`src/rtl/rename_stage.sv`:
```
// Register rename stage: speculative RAT, committed CRAT, single-entry output register.
// Optional allocation-stall counter is built when RENAME_PERF_CNT_EN is defined.

package core_pkg;
    localparam int PREGS = 64;
endpackage

module rename_stage #(
    parameter int PHYS_REGS = core_pkg::PREGS,
    parameter int ARCH_REGS = 32
) (
    input  logic                         clk,
    input  logic                         reset,
    input  logic                         in_valid,
    output logic                         in_ready,
    input  logic [4:0]                   in_rs1,
    input  logic [4:0]                   in_rs2,
    input  logic [4:0]                   in_rd,
    input  logic                         in_rd_we,
    output logic                         out_valid,
    input  logic                         out_ready,
    output logic [$clog2(PHYS_REGS)-1:0] out_prs1,
    output logic [$clog2(PHYS_REGS)-1:0] out_prs2,
    output logic [$clog2(PHYS_REGS)-1:0] out_prd,
    output logic [$clog2(PHYS_REGS)-1:0] out_old_prd,
    output logic                         out_rd_we,
    output logic                         alloc_en,
    input  logic [$clog2(PHYS_REGS)-1:0] alloc_phys,
    input  logic                         alloc_valid,
    input  logic                         commit_en,
    input  logic [4:0]                   commit_arch,
    input  logic [$clog2(PHYS_REGS)-1:0] commit_phys,
    input  logic                         flush,
    output logic                         free_en,
    output logic [$clog2(PHYS_REGS)-1:0] free_phys
`ifdef RENAME_PERF_CNT_EN
    ,
    output logic [31:0]                  stall_cycles
`endif
);

    localparam int PW = $clog2(PHYS_REGS);
    localparam logic [4:0] XZR = 5'(ARCH_REGS - 1);

    typedef enum logic {
        IDLE,
        ALLOC
    } state_t;

    state_t        state;
    logic [PW-1:0] rat       [ARCH_REGS];
    logic [PW-1:0] crat      [ARCH_REGS];
    logic [PW-1:0] crat_next [ARCH_REGS];
    logic [4:0]    rd_p1;

    logic accept;
    logic need_dest;
    logic commit_ok;
    logic lost_held;
    logic lost_alloc;

    always_comb begin
        in_ready   = (state == IDLE) && !flush && (!out_valid || out_ready);
        accept     = in_valid && in_ready;
        need_dest  = in_rd_we && (in_rd != XZR);
        commit_ok  = commit_en && (commit_arch != XZR);
        lost_held  = out_valid && out_rd_we;
        lost_alloc = (state == ALLOC) && alloc_valid;
    end

    // The allocate request for a destination goes out in the accept cycle so the
    // free-list answer lands in the single ALLOC cycle that follows.
    always_comb begin
        alloc_en = 1'b0;
        if (!reset && !flush) begin
            if (state == ALLOC)
                alloc_en = !alloc_valid;
            else
                alloc_en = accept && need_dest;
        end
    end

    // Flush restores from the committed map including a same-cycle commit.
    always_comb begin
        crat_next = crat;
        if (commit_ok)
            crat_next[commit_arch] = commit_phys;
    end

    always_ff @(posedge clk) begin
        if (reset) begin
            state       <= IDLE;
            out_valid   <= 1'b0;
            out_prs1    <= '0;
            out_prs2    <= '0;
            out_prd     <= '0;
            out_old_prd <= '0;
            out_rd_we   <= 1'b0;
            free_en     <= 1'b0;
            free_phys   <= '0;
            rd_p1       <= '0;
            for (int i = 0; i < ARCH_REGS; i++) begin
                rat[i]  <= PW'(i);
                crat[i] <= PW'(i);
            end
        end else begin
            free_en <= 1'b0;
            crat    <= crat_next;
            if (commit_ok) begin
                free_en   <= 1'b1;
                free_phys <= crat[commit_arch];
            end

            if (flush) begin
                rat       <= crat_next;
                out_valid <= 1'b0;
                state     <= IDLE;
                if (lost_held) begin
                    free_en   <= 1'b1;
                    free_phys <= out_prd;
                end else if (lost_alloc) begin
                    free_en   <= 1'b1;
                    free_phys <= alloc_phys;
                end
            end else begin
                if (out_valid && out_ready)
                    out_valid <= 1'b0;

                case (state)
                    // p0 -> p1: sources read from the RAT in the accept cycle
                    IDLE: begin
                        if (accept) begin
                            out_prs1 <= rat[in_rs1];
                            out_prs2 <= rat[in_rs2];
                            if (need_dest) begin
                                rd_p1 <= in_rd;
                                state <= ALLOC;
                            end else begin
                                out_prd     <= '0;
                                out_old_prd <= '0;
                                out_rd_we   <= 1'b0;
                                out_valid   <= 1'b1;
                            end
                        end
                    end
                    // p1 -> p2: destination mapped once the free list answers
                    ALLOC: begin
                        if (alloc_valid) begin
                            rat[rd_p1]  <= alloc_phys;
                            out_prd     <= alloc_phys;
                            out_old_prd <= rat[rd_p1];
                            out_rd_we   <= 1'b1;
                            out_valid   <= 1'b1;
                            state       <= IDLE;
                        end
                    end
                    default: state <= IDLE;
                endcase
            end
        end
    end

`ifdef RENAME_PERF_CNT_EN
    function automatic logic [31:0] sat_inc(input logic [31:0] v);
        return (v == '1) ? v : v + 32'd1;
    endfunction

    always_ff @(posedge clk) begin
        if (reset)
            stall_cycles <= '0;
        else if (in_valid && !in_ready)
            stall_cycles <= sat_inc(stall_cycles);
    end
`endif

endmodule

```
`config.mk`:
```
export PLATFORM = asap7
export DESIGN_NAME = rename_stage
export DESIGN_NICKNAME = d
export VERILOG_FILES = /design/src/rtl/rename_stage.sv
export SDC_FILE = /design/constraint.sdc
export NUM_CORES = 1
export LEC_CHECK = 0
export BUFFER_PORTS_ARGS = -buffer_cell BUFx2_ASAP7_75t_R
export CORE_MARGIN = 2
export CORE_UTILIZATION = 43
export CORNER = TC
export DETAILED_ROUTE_END_ITERATION = 16
export PLACE_DENSITY = 0.62
export SLEW_MARGIN = 15
export SYNTH_ARGS = -nofsm -noshare
export SYNTH_HDL_FRONTEND = slang
export SYNTH_SLANG_ARGS = --single-unit
```
`constraint.sdc`:
```
# times in ps, capacitances in fF
create_clock -name clk -period 260 [get_ports clk]
set_input_delay 52 -clock clk [delete_from_list [all_inputs] [get_ports clk]]
set_output_delay 52 -clock clk [all_outputs]
set_load 1 [all_outputs]
```
# After elaboration in Yosys (flattened, before gate mapping)
# Index checks and enable logic that the tools add are counted.
dict set report totals {
  regBits 423
  out_inout_bits 35
  elab_cells 166
}
dict set report classes {
  n_lt_le_gt_ge 6
  reduce_logical 24
  bitwise 6
  muxes 51
  n_eq_ne 5
}
# op count
set op_table {}
lappend op_table {{192-bit two-way mux} 4}
lappend op_table {{192-bit bitwise mux} 2}
lappend op_table {{6-bit binary-select mux with 5-bit select} 4}
lappend op_table {{6-bit two-way mux} 18}
lappend op_table {{6-bit demux with 5-bit select} 2}
lappend op_table {{6-bit >= comparator, second input constant} 4}
lappend op_table {{5-bit inverter with 6-bit output} 4}
lappend op_table {{6-bit one-hot mux with 2 select lines} 2}
lappend op_table {{1-bit two-way mux} 16}
lappend op_table {{1-bit logical AND} 12}
lappend op_table {{6-bit by 1-bit less-than comparator with 1-bit output, second input constant} 2}
lappend op_table {{5-bit != test, second input constant} 2}
lappend op_table {{4-bit AND reduction} 2}
lappend op_table {{2-bit != test, second input constant} 3}
lappend op_table {{1-bit one-hot mux with 2 select lines} 3}
lappend op_table {{1-bit logical NOT} 4}
lappend op_table {{2-bit nonzero test} 2}
lappend op_table {{3-bit AND reduction} 1}
lappend op_table {{1-bit inverter} 2}
lappend op_table {{2-bit AND reduction} 1}
lappend op_table {{2-bit OR reduction} 1}
lappend op_table {{1-bit logical OR} 1}

# Logic depth before layout (Yosys ltp)
dict set report depth {
  depth_word 9
  depth_mapped 10
  ltp_nobuf 6
}

# Worst setup path after synthesis
# No wires, ideal clock.
dict set report synth_timing {
  path_kind {register to register}
  from {reg rd_p1[0]}
  to {reg rat[62] (netlist name)}
  setup_slack_ps -39.7
  synth_period_minus_slack_ps 299.7
  required_time_ps 240.0
  path_stages_with_launch 9
  t_arrival_ps 279.6
  n_path_buf 2
  cell_sequence {DFFHQNx1 INVx1 AND4x1 BUFx2 BUFx2 NAND2x1 NAND2x1 OA211x2 AO21x1}
}
dict set report synth_between {
  elab_chain_cells 9
  word_cells_on_any_way 10
  classes_between {order compare: 2; mux: 6; bitwise: 1; reduce/logical: 1}
}
# element line
set synth_lines {}
lappend synth_lines {{from (decl)} 54} ;# logic [4:0] rd_p1;
lappend synth_lines {{from (signal assigned)} 136} ;# rd_p1 <= in_rd;
lappend synth_lines {{5-bit inverter with 6-bit output (not written as such) *} 149} ;# rat[rd_p1] <= alloc_phys;
lappend synth_lines {{6-bit >= comparator (not written as such) or 6-bit by 1-bit less-than comparator with 1-bit output (tied branches)} 149}
lappend synth_lines {{1-bit logical AND (not written as such)} 149}
lappend synth_lines {{6-bit two-way mux (not written as such)} 149}
lappend synth_lines {{6-bit demux with 5-bit select *} 149}
lappend synth_lines {{192-bit bitwise mux *} 149}
lappend synth_lines {{192-bit two-way mux *} 148} ;# if (alloc_valid) begin
lappend synth_lines {{192-bit two-way mux *} 129} ;# case (state)
lappend synth_lines {{192-bit two-way mux *} 114} ;# if (flush) begin
lappend synth_lines {{to (signal, indexed assignment)} 103} ;# rat[i] <= PW'(i);
lappend synth_lines {{to (signal assigned)} 115} ;# rat <= crat_next;
lappend synth_lines {{to (signal, indexed assignment)} 149}
lappend synth_lines {{to (decl)} 51} ;# logic [PW-1:0] rat [ARCH_REGS];
# Mark *: on every way between the ends. The rest lies on a longest branch, timed or not. The select of a mux whose other input is x is not followed.
# A chain may end at the register's enable or synchronous reset.

# Worst setup path after layout
dict set report layout_timing {
  from {reg state}
  to {out alloc_en}
}
dict set report layout_between {
  elab_chain_cells 7
}
# element line
set layout_lines {}
lappend layout_lines {{from (decl)} 50} ;# state_t state;
lappend layout_lines {{from (signal assigned)} 92} ;# state <= IDLE;
lappend layout_lines {{from (signal assigned)} 117} ;# state <= IDLE;
lappend layout_lines {{from (signal assigned)} 137} ;# state <= ALLOC;
lappend layout_lines {{1-bit inverter (no line)} n/a}
lappend layout_lines {{1-bit logical AND (2 in a row)} 63} ;# in_ready = (state == IDLE) && !flush && (!out_valid || out_ready);
lappend layout_lines {{1-bit logical AND} 64} ;# accept = in_valid && in_ready;
lappend layout_lines {{1-bit logical AND} 79} ;# alloc_en = accept && need_dest;
lappend layout_lines {{1-bit two-way mux *} 76} ;# if (state == ALLOC)
lappend layout_lines {{1-bit two-way mux *} 75} ;# if (!reset && !flush) begin
lappend layout_lines {{to (decl)} 27} ;# output logic alloc_en,
# Mark *: on every way between the ends. The rest lies on a longest branch, timed or not.

==> results by stage <==
Status:
- The flow ran to the end, but the final reports show violations.
- The checks that failed: setup timing.

Worst setup path:
- In this run the worst setup path begins at state$_SDFF_PP0_.
- The end of the critical path is alloc_en.
- The type of origin of the critical path is a flip-flop.
- Traced cell by cell, the critical path runs through OA211x2 > AND2x4 > NAND2x2 > OA21x2 > NOR2x1 > BUFx3.
- The worst register-to-register path ends at rat[99]$_SDFFE_PP1P_.
- At the worst endpoint, the arrival time is 291 ps.
- The worst reg-to-reg path cell count is 8.
- The setup check on the worst reg-to-reg path leaves a slack of -76 ps.
- At the worst endpoint, the required time is between 200 and 250 ps.
- The launch point of the worst reg-to-reg path is rd_p1[1]$_SDFFE_PP0P_.
- The type of the setup path with the least slack is reg2out.
- The endpoint kind of the worst setup timing path is an output pin.
- The cell with the largest stage delay on the worst path is DFFHQNx1.
- On the worst path, the slowest cell contributes a delay of ~55 ps.
- The maximum net fanout on the critical path is 2.

Clock network:
- The number of buffers on the longest clock path is 3.
- The TritonCTS clock tree is done.
- The later pin in the worst-skew pair is clocked with a latency of 101 ps.
- The tree is rooted in a BUFx8.
- The CTS sink count is 417.
- The clock slew at the register clock pins of the worst setup and hold paths is between 15 and 20 ps.
- The number of clock buffers added by TritonCTS is 24.
- In this run the number of H-tree levels came out at 1.

STA:
- Adding up every negative setup slack in the final design gives -10808 ps.
- The number of failing hold endpoints at the final stage came to 0.
- Derived from the worst setup path, the maximum achievable clock frequency is just under 3 GHz.
- The final-report max-slew violation count is 0.
- The minimum period implied by the final worst setup slack is around 340 ps.
- The maximum clock skew at final layout is about 13 ps.
- For the pin with the worst max-slew slack, the measured transition is between 150 and 200 ps.
- Setup violations remaining at the end of the flow were counted as about 210.
- Headroom to the max-slew limit came out at 0.450.
- Setup repair after global routing could not meet its margin everywhere.
- The final worst-path cycle share is 1.32.
- Setup slack on the critical path of the routed design comes to -82.5 ps.
- The final hold slack is about 5.3 ps.

Route:
- The first-pass iteration count of the detailed router is 4.
- The average via count per standard cell is 9.10.
- The amount of wire on M3 after detailed routing is 5800 um.
- The total detailed-routing wirelength is ~14000 um.
- The M2 wire length is just over 5000 um.
- The total vias in the final route is around 35000.
- The count of routing violations after the opening detailed-route iteration is 1325.
- For this run, design rule violations remaining after detail routing come to 0.
- Detailed routing placed a total of 2430 um of wire on M4.
- The detail-routed net length per standard cell is about 3.6 um.
- The count of antenna-violating nets left after detailed routing is 0.

Logic synthesis:
- OA211x2 is the most common cell in the netlist.
- In this run the mean area of a mapped cell was around 0.12 um2.
- In this run the cell area of the synthesized design comes to roughly 390 um2.
- Of all flip-flops after synthesis, the portion carrying an async set or reset was 0.
- Of the synthesized area, sequential elements account for 0.313.
- The number of nets in the synthesized netlist is 3392.
- The count of warnings emitted by yosys is 1.
- The count of different cell masters after synthesis is 37.
- The dominant cell type by area after synthesis is DFFHQNx1.
- The commonest cells after synthesis are OA211x2 (648), NAND2x1 (614), AO21x1 (423), DFFHQNx1 (417), BUFx2 (340).
- The number of standard cells after synthesis is between 3000 and 4000.
- After synthesis the netlist holds a flip-flop and latch count of 417.
- Among all flip-flop cells after synthesis, the most frequent one is DFFHQNx1.
- Of the post-synthesis cell area, the dominant cell type holds 0.313.
- Ranked by total cell area, the synthesized netlist is headed by DFFHQNx1 (31%), OA211x2 (19%), NAND2x1 (14%), AO21x1 (9.5%), BUFx2 (6.4%).

Pwr:
- The peak ir drop on the vdd network is ~6000 uV.
- The leakage power is 0.466 uW.
- In this run the power density over the cells is approximately 10000 nW/um2.

Final layout:
- Once layout is complete, the utilization of the core stands at 0.490.
- Compared with the post-synthesis result, the final layout area differs by 12.3%.
- Of the cells placed in the final design, the portion with a size suffix greater than 1 is 0.423.
- The filler cells instantiated in the layout total ~4300.
- The final layout contains 3538 nets.
- The antenna diode count is 0.
- The finished layout cell area is roughly 440 um2.

Floorplan:
- In this run the vertical extent of the chip is between 30 and 40 um.
- The die covers between 1000 and 1500 um2.
- In this run the standard cell core region covers slightly below 900 um2.
- The starting density of the core is 0.437.
- 75 I/O pins were placed.
- In this run the horizontal extent of the chip is approximately 34 um.
- The floorplan has 110 rows.

Placement:
- Prior to clock tree synthesis, the placed netlist has a worst setup slack of -72.9 ps.
- During placement, the flow inserted port buffers numbering 74.
- The post-place instance area is slightly above 400 um2.
- The total half-perimeter wirelength after legalization and detailed placement is about 10000 um.
- The global placer's final weighted congestion is about 0.66.

GRT:
- The pin count of the biggest net entering global routing is 58.
- The number of global-route vias before repair is approximately 28000.
- For this run, the total global-route usage over all layers was measured as 0.134.
- Global routing finished with a remaining overflow of 0.
- The first global-routing pass estimated 18800 um of wire.

Hold path:
- The number of cells traversed by the worst hold path is 3.
- The path class of the lowest-slack min-delay path is in2reg.

Job:
- Max-cap violations in this run came to 0.
layout by cell type (no fill, tap or decap), types with 61 or more instances in the layout:
cell / count
OA211x2: 648
OR3x1: 61
INVx1: 268
BUFx2: 81
BUFx6f: 125
AND3x1: 66
BUFx3: 292
NOR2x1: 67
DFFHQNx1: 416
OA21x2: 69
AO21x1: 422
NAND2x1: 579
stage by stage:
stage                     total power [uW]  std cells
after floorplan                       2630       3352
after global placement                2810       3666
after detailed placement              2820       3666
after CTS                             4260       3774
after global routing                  4350       3790
final                                 4290       3790
layer usage:
| layer | GRT usage | part of all wire |
|---|---|---|
| M4 | 0.0587 | 0.18 |
| M7 | 0 | 0 |
| M2 | 0.339 | 0.38 |
| M3 | 0.237 | 0.42 |
| M6 | 0 | 0.000073 |
| M5 | 0.0214 | 0.024 |
registers in the layout (all words and copies together) (netlist names):
name,cells
out_valid,1
out_prs2,6
free_en,1
out_rd_we,1
rd_p1,5
crat,186
free_phys,6
rat,192
out_old_prd,6
state,1
out_prs1,6
out_prd,6
where the power goes:
group	internal [uW]	leakage, uW	switching, uW	total, uW
combinational	375	0.359	439	815
sequential	1950	0.0912	38.9	1990
clock	769	0.0152	713	1480
timing repair:
action | in CTS | in global routing
pin swaps | 51 | 32
hold buffers | 8 | 0
cloned | 28 | 4
endpoints found under the hold margin | 5 | 0
endpoints found under the setup margin | 207 | 215
setup buffers | 31 | 24
resized for setup | 135 | 41
layout make-up:
| class | instances | area, um2 | share of cell area |
|---|---|---|---|
| timing repair buffer | 533 | 58.1 | 0.133 |
| tap | 276 | 8.05 | 0.0184 |
| multi-input combinational | 2238 | 226 | 0.517 |
| inverter | 284 | 12.8 | 0.0293 |
| clock buffer | 39 | 9.58 | 0.0219 |
| sequential | 417 | 122 | 0.279 |
| clock inverter | 3 | 0.627 | 0.00144 |
critical path, delay by kind of cell, from the launching register on:
| family | cells | cell delay (ps) |
|---|---|---|
| AO/OA/AOI/OAI | 2 | 68 |
| flip-flops | 1 | 55 |
| buffers and inverters | 1 | 22 |
| AND/OR/NAND/NOR | 3 | 46 |
how the worst min path moves through the flow:
stage,startpoint,end,slack [ps]
floorplan,out_old_prd[4]$_SDFFE_PP0P_,out_old_prd[4]$_SDFFE_PP0P_,66
global route,in_rd[1],rd_p1[1]$_SDFFE_PP0P_,3
CTS,in_rs1[3],out_prs1[1]$_SDFFE_PP0P_,1
global placement,out_prs2[3]$_SDFFE_PP0P_,out_prs2[3]$_SDFFE_PP0P_,68
finish,in_rs1[3],out_prs1[1]$_SDFFE_PP0P_,5
detailed placement,out_prs2[2]$_SDFFE_PP0P_,out_prs2[2]$_SDFFE_PP0P_,68
kinds of logic (layout without fill, tap and decap cells):
group | count (synthesis) | after routing | share of synthesized area
AOI/OAI and AO/OA | 1216 | 1216 | 0.336
and+or+nand+nor | 1015 | 1022 | 0.234
buffers and inverters | 704 | 859 | 0.117
DFF | 417 | 417 | 0.313
Note: power is estimated with default switching activity, not from simulation.
